===== src/rtl/alu_issue_ctrl.sv =====
// Issue/capture wrapper around a combinational ALU: registers commands onto the
// ALU inputs, waits a settle time, captures Out/Flag and offers them over valid/ready.
module alu_issue_ctrl #(
    parameter int DATA_W        = 8,
    parameter int SEL_W         = 4,
    parameter int FLAG_W        = 4,
    parameter int SETTLE_CYCLES = 1
) (
    input  logic              clk,
    input  logic              rst,
    input  logic              cmd_valid,
    output logic              cmd_ready,
    input  logic [DATA_W-1:0] cmd_a,
    input  logic [DATA_W-1:0] cmd_b,
    input  logic [SEL_W-1:0]  cmd_sel,
    input  logic              cmd_acc,
    output logic [DATA_W-1:0] alu_operand_A,
    output logic [DATA_W-1:0] alu_operand_B,
    output logic [SEL_W-1:0]  alu_sel,
    input  logic [DATA_W-1:0] alu_out,
    input  logic [FLAG_W-1:0] alu_flag,
    output logic              res_valid,
    input  logic              res_ready,
    output logic [DATA_W-1:0] res_data,
    output logic [FLAG_W-1:0] res_flag,
    output logic [DATA_W-1:0] acc_q
);

    // state | meaning
    // IDLE  | ready for a command; operand outputs hold their last values
    // ISSUE | operands driven onto the ALU, settle counter running
    // HOLD  | result captured and valid, waiting for res_ready

    typedef enum logic [1:0] {
        IDLE  = 2'd0,
        ISSUE = 2'd1,
        HOLD  = 2'd2
    } state_t;

    localparam int              CNT_W    = 4;
    localparam logic [CNT_W-1:0] CNT_LOAD = CNT_W'(SETTLE_CYCLES - 1);

    state_t              state_q;
    logic [CNT_W-1:0]    cnt_q;
    logic [DATA_W-1:0]   opa_q;
    logic [DATA_W-1:0]   opb_q;
    logic [SEL_W-1:0]    sel_q;
    logic [DATA_W-1:0]   res_data_q;
    logic [FLAG_W-1:0]   res_flag_q;
    logic [DATA_W-1:0]   acc_val_q;
    logic [DATA_W-1:0]   opa_d;

    // Operand A source is decided from the accumulator value present at the accept edge.
    assign opa_d = cmd_acc ? acc_val_q : cmd_a;

    always_ff @(posedge clk) begin
        if (rst) begin
            state_q    <= IDLE;
            cnt_q      <= '0;
            opa_q      <= '0;
            opb_q      <= '0;
            sel_q      <= '0;
            res_data_q <= '0;
            res_flag_q <= '0;
            acc_val_q  <= '0;
        end else begin
            case (state_q)
                IDLE: begin
                    if (cmd_valid) begin
                        opa_q   <= opa_d;
                        opb_q   <= cmd_b;
                        sel_q   <= cmd_sel;
                        cnt_q   <= CNT_LOAD;
                        state_q <= ISSUE;
                    end
                end
                ISSUE: begin
                    if (cnt_q != '0) begin
                        cnt_q <= cnt_q - 1'b1;
                    end else begin
                        res_data_q <= alu_out;
                        res_flag_q <= alu_flag;
                        acc_val_q  <= alu_out;
                        state_q    <= HOLD;
                    end
                end
                HOLD: begin
                    if (res_ready) begin
                        state_q <= IDLE;
                    end
                end
                default: state_q <= IDLE;
            endcase
        end
    end

    assign cmd_ready     = (state_q == IDLE);
    assign res_valid     = (state_q == HOLD);
    assign alu_operand_A = opa_q;
    assign alu_operand_B = opb_q;
    assign alu_sel       = sel_q;
    assign res_data      = res_data_q;
    assign res_flag      = res_flag_q;
    assign acc_q         = acc_val_q;

endmodule


===== config.mk =====
export PLATFORM = ihp-sg13g2
export DESIGN_NAME = alu_issue_ctrl
export DESIGN_NICKNAME = d
export VERILOG_FILES = /design/src/rtl/alu_issue_ctrl.sv
export SDC_FILE = /design/constraint.sdc
export NUM_CORES = 1
export LEC_CHECK = 0
export BUFFER_PORTS_ARGS = -buffer_cell sg13g2_buf_2
export CAP_MARGIN = 5
export CORE_ASPECT_RATIO = 1.4
export CORE_MARGIN = 30
export CORE_UTILIZATION = 35
export DETAILED_ROUTE_END_ITERATION = 8
export GPL_TIMING_DRIVEN = 1
export HOLD_SLACK_MARGIN = 0.05
export PLACE_DENSITY = 0.68
export SYNTH_ARGS = -nofsm -noshare
export SYNTH_HDL_FRONTEND = slang
export SYNTH_SLANG_ARGS = --single-unit

===== constraint.sdc =====
create_clock -name clk -period 1.09 [get_ports clk]
set_input_delay 0.109 -clock clk [delete_from_list [all_inputs] [get_ports clk]]
set_output_delay 0.109 -clock clk [all_outputs]
set_load 0.005 [all_outputs]

==> results.sh, run 1 <==
export IMPL_cts_made_buffers=9
export IMPL_powerDensity_nw_per_um2=629
export IMPL_worst_pin_slew_ns=0.187
export IMPL_synth_most_common_cell="dfrbpq_1"
export IMPL_ir_worst_vdd_mv=4.41
export IMPL_dr_pass1_iters=4
export IMPL_maxCapViolations=0
export IMPL_drive_above_1_share_pct=30.0
export IMPL_finish_utilization_pct=48.5
export IMPL_finalInstanceArea_sq_um=4830
export IMPL_antenna_found_initial=0
export IMPL_die_width_microns=145
export IMPL_via_per_inst=4.90
export IMPL_cts_tree="built"
export IMPL_num_nets_final=374
export IMPL_power_leakage_nw=346
export IMPL_hold_path_class="input port to register"
export IMPL_period_needed_ns=0.989
export IMPL_die_area_sq_um=26100
export IMPL_fillCellCount=601
export IMPL_synth_seq_cells=38
export IMPL_hold_violations=0
export IMPL_start_kind="register"
export IMPL_io_pins=79
export IMPL_root_buffer="buf_4"
export IMPL_slew_viol_final=0
export IMPL_drv_fanout=0
export IMPL_synthCells=204
export IMPL_cp_arrival_ns=1.10
export IMPL_ys_top_cells_by_area="dfrbpq_1, mux2_1, nor2b_1"
export IMPL_top_layer="Metal4"
export IMPL_yosys_warnings=1
export IMPL_drc=0
export IMPL_fmax_ghz=1.01
export IMPL_synth_top_area_cell="dfrbpq_1"
export IMPL_rows=31
export IMPL_crit_fanout=8
export IMPL_grt_pass1_wl_microns=12700
export IMPL_syn_area_sq_um=3570
export IMPL_holdWs_ns=0.0617
export IMPL_first_global_vias=1812
export IMPL_ys_flop_type="dfrbpq_1"
export IMPL_coreArea_sq_um=9960
export IMPL_clockBufferDepth=2
export IMPL_metal3RoutedLength_microns=3690
export IMPL_critPathRequiredTime_ns=1.20
export IMPL_yosysTopAreaCellShare_pct=52.1
export IMPL_drt_metal2_wl_microns=4710
export IMPL_multi_input_area_sq_um=1430
export IMPL_dp_hpwl_microns=7010
export IMPL_clk_latency_ns=0.23
export IMPL_syn_to_final_growth_pct=35.2
export IMPL_power_total_w=0.00303
export IMPL_port_buffers=78
export IMPL_ys_seq_area_share_pct=52.1
export IMPL_dpl_cell_area_sq_um=4470
export IMPL_wl_microns=8420
export IMPL_htreeDepth=3
export IMPL_register_area_sq_um=1860
export IMPL_wl_metal4_microns=24
export IMPL_vias=1651
export IMPL_ys_types=26
export IMPL_cp_end_kind="register"
export IMPL_taps=0
export IMPL_finalSetupTns_ns=0
export IMPL_initial_core_util_pct=35.9
export IMPL_clk_pin_slew_ns=0.04
export IMPL_num_antenna_cells=0
export IMPL_die_h_microns=180
export IMPL_crit_type="register to register"
export IMPL_gp_congestion=0.543
export IMPL_status="complete, no violations"
export IMPL_fin_crit_sh_pct=90.8
export IMPL_grt_usage_pct=4.57
export IMPL_drt_initial_drc_count=78
export IMPL_slew_headroom_pct=92.6
export IMPL_overflow=0
export IMPL_avgSynthCellArea_sq_um=17.5
export IMPL_wl_per_cell_microns=25.0
export IMPL_grt_start_max_net_pins=9
export IMPL_postRouteAntennaNets=0
export IMPL_synth_common_cells="dfrbpq_1, nor2b_1, a21oi_1"
export IMPL_rsz0062_at_grt="false"
export IMPL_finalSetupViolations=0
export IMPL_fin_skew_ns=0.00368
export IMPL_cts_sinks=38
-- through the flow --
stage | instances | setup slack (ns)
floorplan | 241 | 0.218
global placement | 314 | 0.122
detailed placement | 314 | 0.0707
CTS | 331 | 0.0362
global route | 337 | 0.0104
finish | 337 | 0.101
-- cell usage in the layout, fill, tap and decap left out, types with 2 or more instances in the layout --
master / instances
a21oi_1: 25
a221oi_1: 2
buf_1: 15
buf_2: 81
buf_4: 12
dfrbpq_1: 37
dlygate4sd3_1: 12
inv_1: 6
mux2_1: 18
mux2_2: 2
nand2_1: 2
nand2b_1: 4
nand3_1: 12
nor2_1: 3
nor2b_1: 26
nor3_1: 16
o21ai_1: 14
or2_1: 2
or2_2: 2
tiehi: 38
-- per-layer routing --
| metal | global-route usage [%] | vias up |
|---|---|---|
| Metal5 | 0 | - |
| Metal3 | 7.03 | 8 |
| Metal4 | 0 | 0 |
| Metal2 | 11.9 | 689 |
| Metal1 | - | 954 |
-- path summary, 6_finish.rpt --
kind / startpoint / to / slack, ns / depth (start not counted)
worst max register to register: state_q[1]$_SDFFE_PP0P_ / acc_q[4]$_SDFFE_PP0P_ / 0.10 / 4
worst min-delay path: cmd_sel[0] / alu_sel[0]$_SDFFE_PP0P_ / 0.06 / 3
worst min register to register: alu_operand_A[1]$_SDFFE_PP0P_ / alu_operand_A[1]$_SDFFE_PP0P_ / 0.29 / 2
worst max-delay path: state_q[1]$_SDFFE_PP0P_ / acc_q[4]$_SDFFE_PP0P_ / 0.10 / 4
-- timing repair --
item | 4_1_cts | 5_1_grt
gates resized for setup | 0 | 4
endpoints found under the setup margin | 0 | 8
hold endpoints to repair | 6 | 6
hold buffers | 6 | 6
setup buffers | 0 | 0
-- where the power goes --
part	switching (W)	internal [W]	total, W
logic	0.000181	0.000217	0.000398
registers	0.0000319	0.00199	0.00202
clock network	0.000308	0.000307	0.000616
-- flip-flops by register name, indices dropped and copies added, names as in the netlist --
| signal | count |
|---|---|
| acc_q | 8 |
| alu_operand_B | 8 |
| cnt_q | 4 |
| alu_operand_A | 8 |
| alu_sel | 4 |
| state_q | 2 |
| res_flag | 4 |
-- worst max-delay path, stage by stage (launching register included) --
cell and delay [ns]:
dfrbpq_1 0.22, nand2b_2 0.15, nor3_2 0.16, buf_4 0.17, mux2_1 0.17
-- area by class of cell --
type | instances | area share [%]
sequential | 38 | 38.6
timing repair buffer | 111 | 22.4
inverter | 5 | 0.677
clock buffer | 9 | 2.71
tie | 38 | 5.71
multi-input combinational | 134 | 29.6
clock inverter | 2 | 0.226
-- kinds of logic after synthesis --
| group | Yosys count | share of synthesized area (%) |
|---|---|---|
| flops | 38 | 52.1 |
| other cells | 1 | 0.203 |
| buf+inv | 31 | 7.62 |
| mux | 20 | 10.3 |
| simple gates | 72 | 18.7 |
| compound gates | 42 | 11.1 |
Note: power is estimated with default switching activity, not from simulation.
==> run 2, diff against run 1 <==
Settings changed: CORE_MARGIN 30 to 24.
==> results.sh, run 2 (synthesis gave the netlist of run 1 again) <==
export IMPL_status="complete, no violations"
export IMPL_power_leakage_nw=325
export IMPL_postRouteAntennaNets=0
export IMPL_powerDensity_nw_per_um2=638
export IMPL_first_global_vias=1729
export IMPL_drc=0
export IMPL_drive_above_1_share_pct=30.5
export IMPL_antenna_found_initial=0
export IMPL_die_area_sq_um=22300
export IMPL_htreeDepth=3
export IMPL_vias=1622
export IMPL_cp_end_kind="output port"
export IMPL_cp_slowest_cell="dfrbpq_1"
export IMPL_taps=0
export IMPL_root_buffer="buf_4"
export IMPL_ir_worst_vdd_mv=2.72
export IMPL_worst_pin_slew_ns=0.162
export IMPL_finalSetupTns_ns=0
export IMPL_num_antenna_cells=0
export IMPL_hold_path_class="input port to register"
export IMPL_clk_pin_slew_ns=0.04
export IMPL_worstSetupStartpoint="state_q[1]$_SDFFE_PP0P_"
export IMPL_cp_arrival_ns=0.87
export IMPL_final_common_cell="buf_2"
export IMPL_cts_made_buffers=9
export IMPL_rsz0062_at_grt="false"
export IMPL_grt_pass1_wl_microns=11700
export IMPL_rows=30
export IMPL_register_area_sq_um=1860
export IMPL_start_kind="register"
export IMPL_dp_cells=318
export IMPL_dp_hpwl_microns=6590
export IMPL_finalWorstSetupSlack_ns=0.113
export IMPL_wl_per_cell_microns=23.4
export IMPL_fillCellCount=607
export IMPL_holdWs_ns=0.0645
export IMPL_crit_type="register to output port"
export IMPL_wl_microns=7730
export IMPL_grt_usage_pct=4.94
export IMPL_fin_crit_sh_pct=89.6
export IMPL_die_h_microns=168
export IMPL_finalSetupViolations=0
export IMPL_worstHoldStart="cmd_b[0]"
export IMPL_clockBufferDepth=2
export IMPL_grt_start_max_net_pins=9
export IMPL_drt_initial_drc_count=104
export IMPL_io_pins=79
export IMPL_maxCapViolations=0
export IMPL_syn_to_final_growth_pct=31.0
export IMPL_coreArea_sq_um=9630
export IMPL_power_total_w=0.00299
export IMPL_cts_sinks=38
export IMPL_fmax_ghz=1.02
export IMPL_via_per_inst=4.90
export IMPL_cts_tree="built"
export IMPL_period_needed_ns=0.977
export IMPL_finalNonFillerCells=331
export IMPL_multi_input_area_sq_um=1430
export IMPL_dr_pass1_iters=4
export IMPL_slew_headroom_pct=93.5
export IMPL_clk_latency_ns=0.22
export IMPL_timing_critical_path_mode_cell="buf_2"
export IMPL_critPathRequiredTime_ns=0.98
export IMPL_num_nets_final=368
export IMPL_layout_common_cells="buf_2, tiehi, dfrbpq_1, nor2b_1, a21oi_1"
export IMPL_port_buffers=78
export IMPL_initial_core_util_pct=37.1
export IMPL_fin_skew_ns=0.00266
export IMPL_die_width_microns=133
export IMPL_r2r_start="state_q[1]$_SDFFE_PP0P_"
export IMPL_slew_viol_final=0
export IMPL_dp_slack_ns=0.113
export IMPL_overflow=0
export IMPL_gp_congestion=0.543
export IMPL_hold_violations=0
export IMPL_drv_fanout=0
export IMPL_cp_cell_sequence="or2_1 -> inv_2 -> buf_2 -> buf_2"
export IMPL_slowest_delay_ns=0.21
export IMPL_crit_fanout=7
[run 2: metal layers]
metal | track usage [%] | up-vias | wire (microns)
Metal1 | - | 939 | -
Metal2 | 13.2 | 663 | 4450
Metal3 | 7.25 | 18 | 3190
Metal4 | 0 | 2 | 78
Metal5 | 0 | - | 6
[run 2: worst paths after layout]
path / depth (start not counted) / slack [ns] / end
worst max-delay path: 4 / 0.11 / cmd_ready
worst max register to register: 4 / 0.12 / acc_q[0]$_SDFFE_PP0P_
worst min register to register: 2 / 0.29 / alu_operand_A[4]$_SDFFE_PP0P_
worst min-delay path: 3 / 0.06 / alu_operand_B[0]$_SDFFE_PP0P_
[run 2: power by group]
group          switching, W  total [W]  internal [W]
Clock              0.000284   0.000591      0.000307
Combinational      0.000174   0.000371      0.000198
Sequential        0.0000338    0.00202       0.00199
Total              0.000492    0.00299       0.00249
[run 2: per-stage QoR]
| step | area [sq um] | utilization (%) |
|---|---|---|
| after floorplan | 3840 | - |
| after global placement | 4500 | 46.7 |
| after detailed placement | 4500 | 46.7 |
| after CTS | 4670 | 48.5 |
| after global routing | 4680 | 48.5 |
| final | 4680 | 48.5 |
[run 2: layout make-up]
| class | count | share of cell area, % |
|---|---|---|
| clock inverters | 2 | 0.233 |
| repair buffers | 105 | 20.1 |
| flip-flops and latches | 38 | 39.8 |
| inverters | 5 | 0.621 |
| clock buffers | 9 | 2.79 |
| multi-input cells | 134 | 30.6 |
| tie cells | 38 | 5.90 |
[run 2: worst max-delay path, delay by kind of cell (launching register included)]
family	cells	cell delay, ns
DFF	1	0.21
and+or+nand+nor	1	0.14
buffers and inverters	3	0.30
[run 2: what timing repair did]
item                                    in CTS  in global routing
hold buffers                                 2                  0
setup buffers                                0                  0
gates resized for setup                      0                  2
endpoints found under the setup margin       0                  1
endpoints found under the hold margin        3                  0
==> run 3, diff against run 2 <==
Settings changed: CORE_ASPECT_RATIO 1.4 to default.
==> results.sh, run 3 (synthesis gave the netlist of run 1 again) <==
export IMPL_status="complete, no violations"
export IMPL_start_kind="register"
export IMPL_slew_headroom_pct=90.8
export IMPL_wl_microns=8040
export IMPL_grt_start_max_net_pins=9
export IMPL_cts_sinks=38
export IMPL_crit_fanout=8
export IMPL_power_leakage_nw=338
export IMPL_grt_usage_pct=5.12
export IMPL_regToRegSetupSlack_ns=0.08
export IMPL_vias=1702
export IMPL_antenna_found_initial=0
export IMPL_die_h_microns=149
export IMPL_drv_fanout=0
export IMPL_cp_end_kind="output port"
export IMPL_r2r_end="acc_q[6]$_SDFFE_PP0P_"
export IMPL_multi_input_area_sq_um=1430
export IMPL_postRouteAntennaNets=0
export IMPL_first_global_vias=1874
export IMPL_drc=0
export IMPL_crit_type="register to output port"
export IMPL_taps=0
export IMPL_worst_pin_slew_ns=0.232
export IMPL_cts_tree="built"
export IMPL_period_needed_ns=1.01
export IMPL_dr_pass1_iters=4
export IMPL_rr_worst_depth=4
export IMPL_powerDensity_nw_per_um2=632
export IMPL_die_area_sq_um=22200
export IMPL_register_area_sq_um=1860
export IMPL_wl_metal4_microns=4
export IMPL_overflow=0
export IMPL_num_antenna_cells=0
export IMPL_cts_made_buffers=9
export IMPL_wl_per_cell_microns=23.6
export IMPL_io_pins=79
export IMPL_num_nets_final=377
export IMPL_initial_core_util_pct=36.0
export IMPL_clk_latency_ns=0.23
export IMPL_layout_common_cells="buf_2, dfrbpq_1, tiehi, nor2b_1"
export IMPL_syn_to_final_growth_pct=34.5
export IMPL_grt_pass1_wl_microns=12100
export IMPL_final_common_cell="buf_2"
export IMPL_drive_above_1_share_pct=28.8
export IMPL_slew_viol_final=0
export IMPL_fmax_ghz=0.989
export IMPL_port_buffers=78
export IMPL_hold_end="alu_operand_B[0]$_SDFFE_PP0P_"
export IMPL_hold_path_class="input port to register"
export IMPL_finalSetupViolations=0
export IMPL_finalNonFillerCells=340
export IMPL_gp_congestion=0.553
export IMPL_rows=26
export IMPL_finalSetupTns_ns=0
export IMPL_dp_hpwl_microns=6590
export IMPL_clk_pin_slew_ns=0.04
export IMPL_hold_violations=0
export IMPL_dp_slack_ns=0.0715
export IMPL_root_buffer="buf_4"
export IMPL_maxCapViolations=0
export IMPL_htreeDepth=3
export IMPL_die_width_microns=149
export IMPL_fillCellCount=619
export IMPL_coreArea_sq_um=9910
export IMPL_critPathRequiredTime_ns=0.98
export IMPL_metal3RoutedLength_microns=3770
export IMPL_drt_initial_drc_count=73
export IMPL_cp_arrival_ns=0.90
export IMPL_rsz0062_at_grt="false"
export IMPL_drt_metal2_wl_microns=4270
export IMPL_clockBufferDepth=2
export IMPL_r2r_start="state_q[0]$_SDFFE_PP0P_"
export IMPL_hold_path_depth=3
export IMPL_fin_crit_sh_pct=92.8
export IMPL_dp_cells=320
export IMPL_via_per_inst=5.01
export IMPL_ir_worst_vdd_mv=5.69
export IMPL_worstHoldStart="cmd_b[0]"
export IMPL_fin_skew_ns=0.00304
export IMPL_finalWorstSetupSlack_ns=0.0789
[run 3: report_power, final]
group	internal (W)	total, W	switching, W
Clock	0.000308	0.000619	0.000311
Combinational	0.000213	0.000396	0.000183
Sequential	0.00199	0.00202	0.0000318
[run 3: metal layers]
metal | up-vias | part of all wire [%] | GRT usage [%]
Metal1 | 957 | - | -
Metal2 | 739 | 53 | 12.8
Metal3 | 4 | 47 | 8.23
Metal4 | 2 | 0.050 | 0
Metal5 | - | 0.025 | 0
[run 3: critical path, stage by stage, from the launching register on]
cell      delay (ns)
dfrbpq_1        0.18
buf_2           0.09
or2_1           0.15
inv_4           0.06
buf_4           0.11
buf_2           0.09
[run 3: layout make-up]
type / count / share of cell area [%]
clock buffer: 9 / 2.72
timing repair buffer: 114 / 22.1
tie: 38 / 5.74
inverter: 5 / 0.680
multi-input combinational: 134 / 29.8
sequential: 38 / 38.8
clock inverter: 2 / 0.227
[run 3: worst max-delay path by stage]
| stage | from | end | slack (ns) | cells after the start |
|---|---|---|---|---|
| 2_1_floorplan | state_q[1]$_SDFFE_PP0P_ | acc_q[0]$_SDFFE_PP0P_ | 0.22 | 4 |
| 3_3_place_gp | state_q[1]$_SDFFE_PP0P_ | alu_operand_A[5]$_SDFFE_PP0P_ | 0.13 | 6 |
| 3_5_place_dp | state_q[1]$_SDFFE_PP0P_ | alu_operand_A[5]$_SDFFE_PP0P_ | 0.07 | 6 |
| 4_1_cts | state_q[1]$_SDFFE_PP0P_ | cmd_ready | 0.005 | 5 |
| 5_1_grt | state_q[1]$_SDFFE_PP0P_ | cmd_ready | 0.001 | 5 |
| 6_report | state_q[1]$_SDFFE_PP0P_ | cmd_ready | 0.08 | 5 |
[run 3: timing repair]
action / 4_1_cts / 5_1_grt
setup buffers: 0 / 2
endpoints found under the hold margin: 2 / 5
setup endpoints to repair: 1 / 9
hold buffers: 2 / 5
pin swaps: 0 / 1
gates resized for setup: 1 / 3
[run 3: through the flow]
stage	utilization [%]	hold WS [ns]	cell area [sq um]	power (W)
floorplan	-	0.218	3840	0.00226
global placement	45.6	0.268	4520	0.00241
detailed placement	45.6	0.270	4520	0.00242
CTS	47.4	0.0508	4690	0.00305
finish	48.5	0.0633	4800	0.00303
global route	48.5	0.0516	4800	0.00318
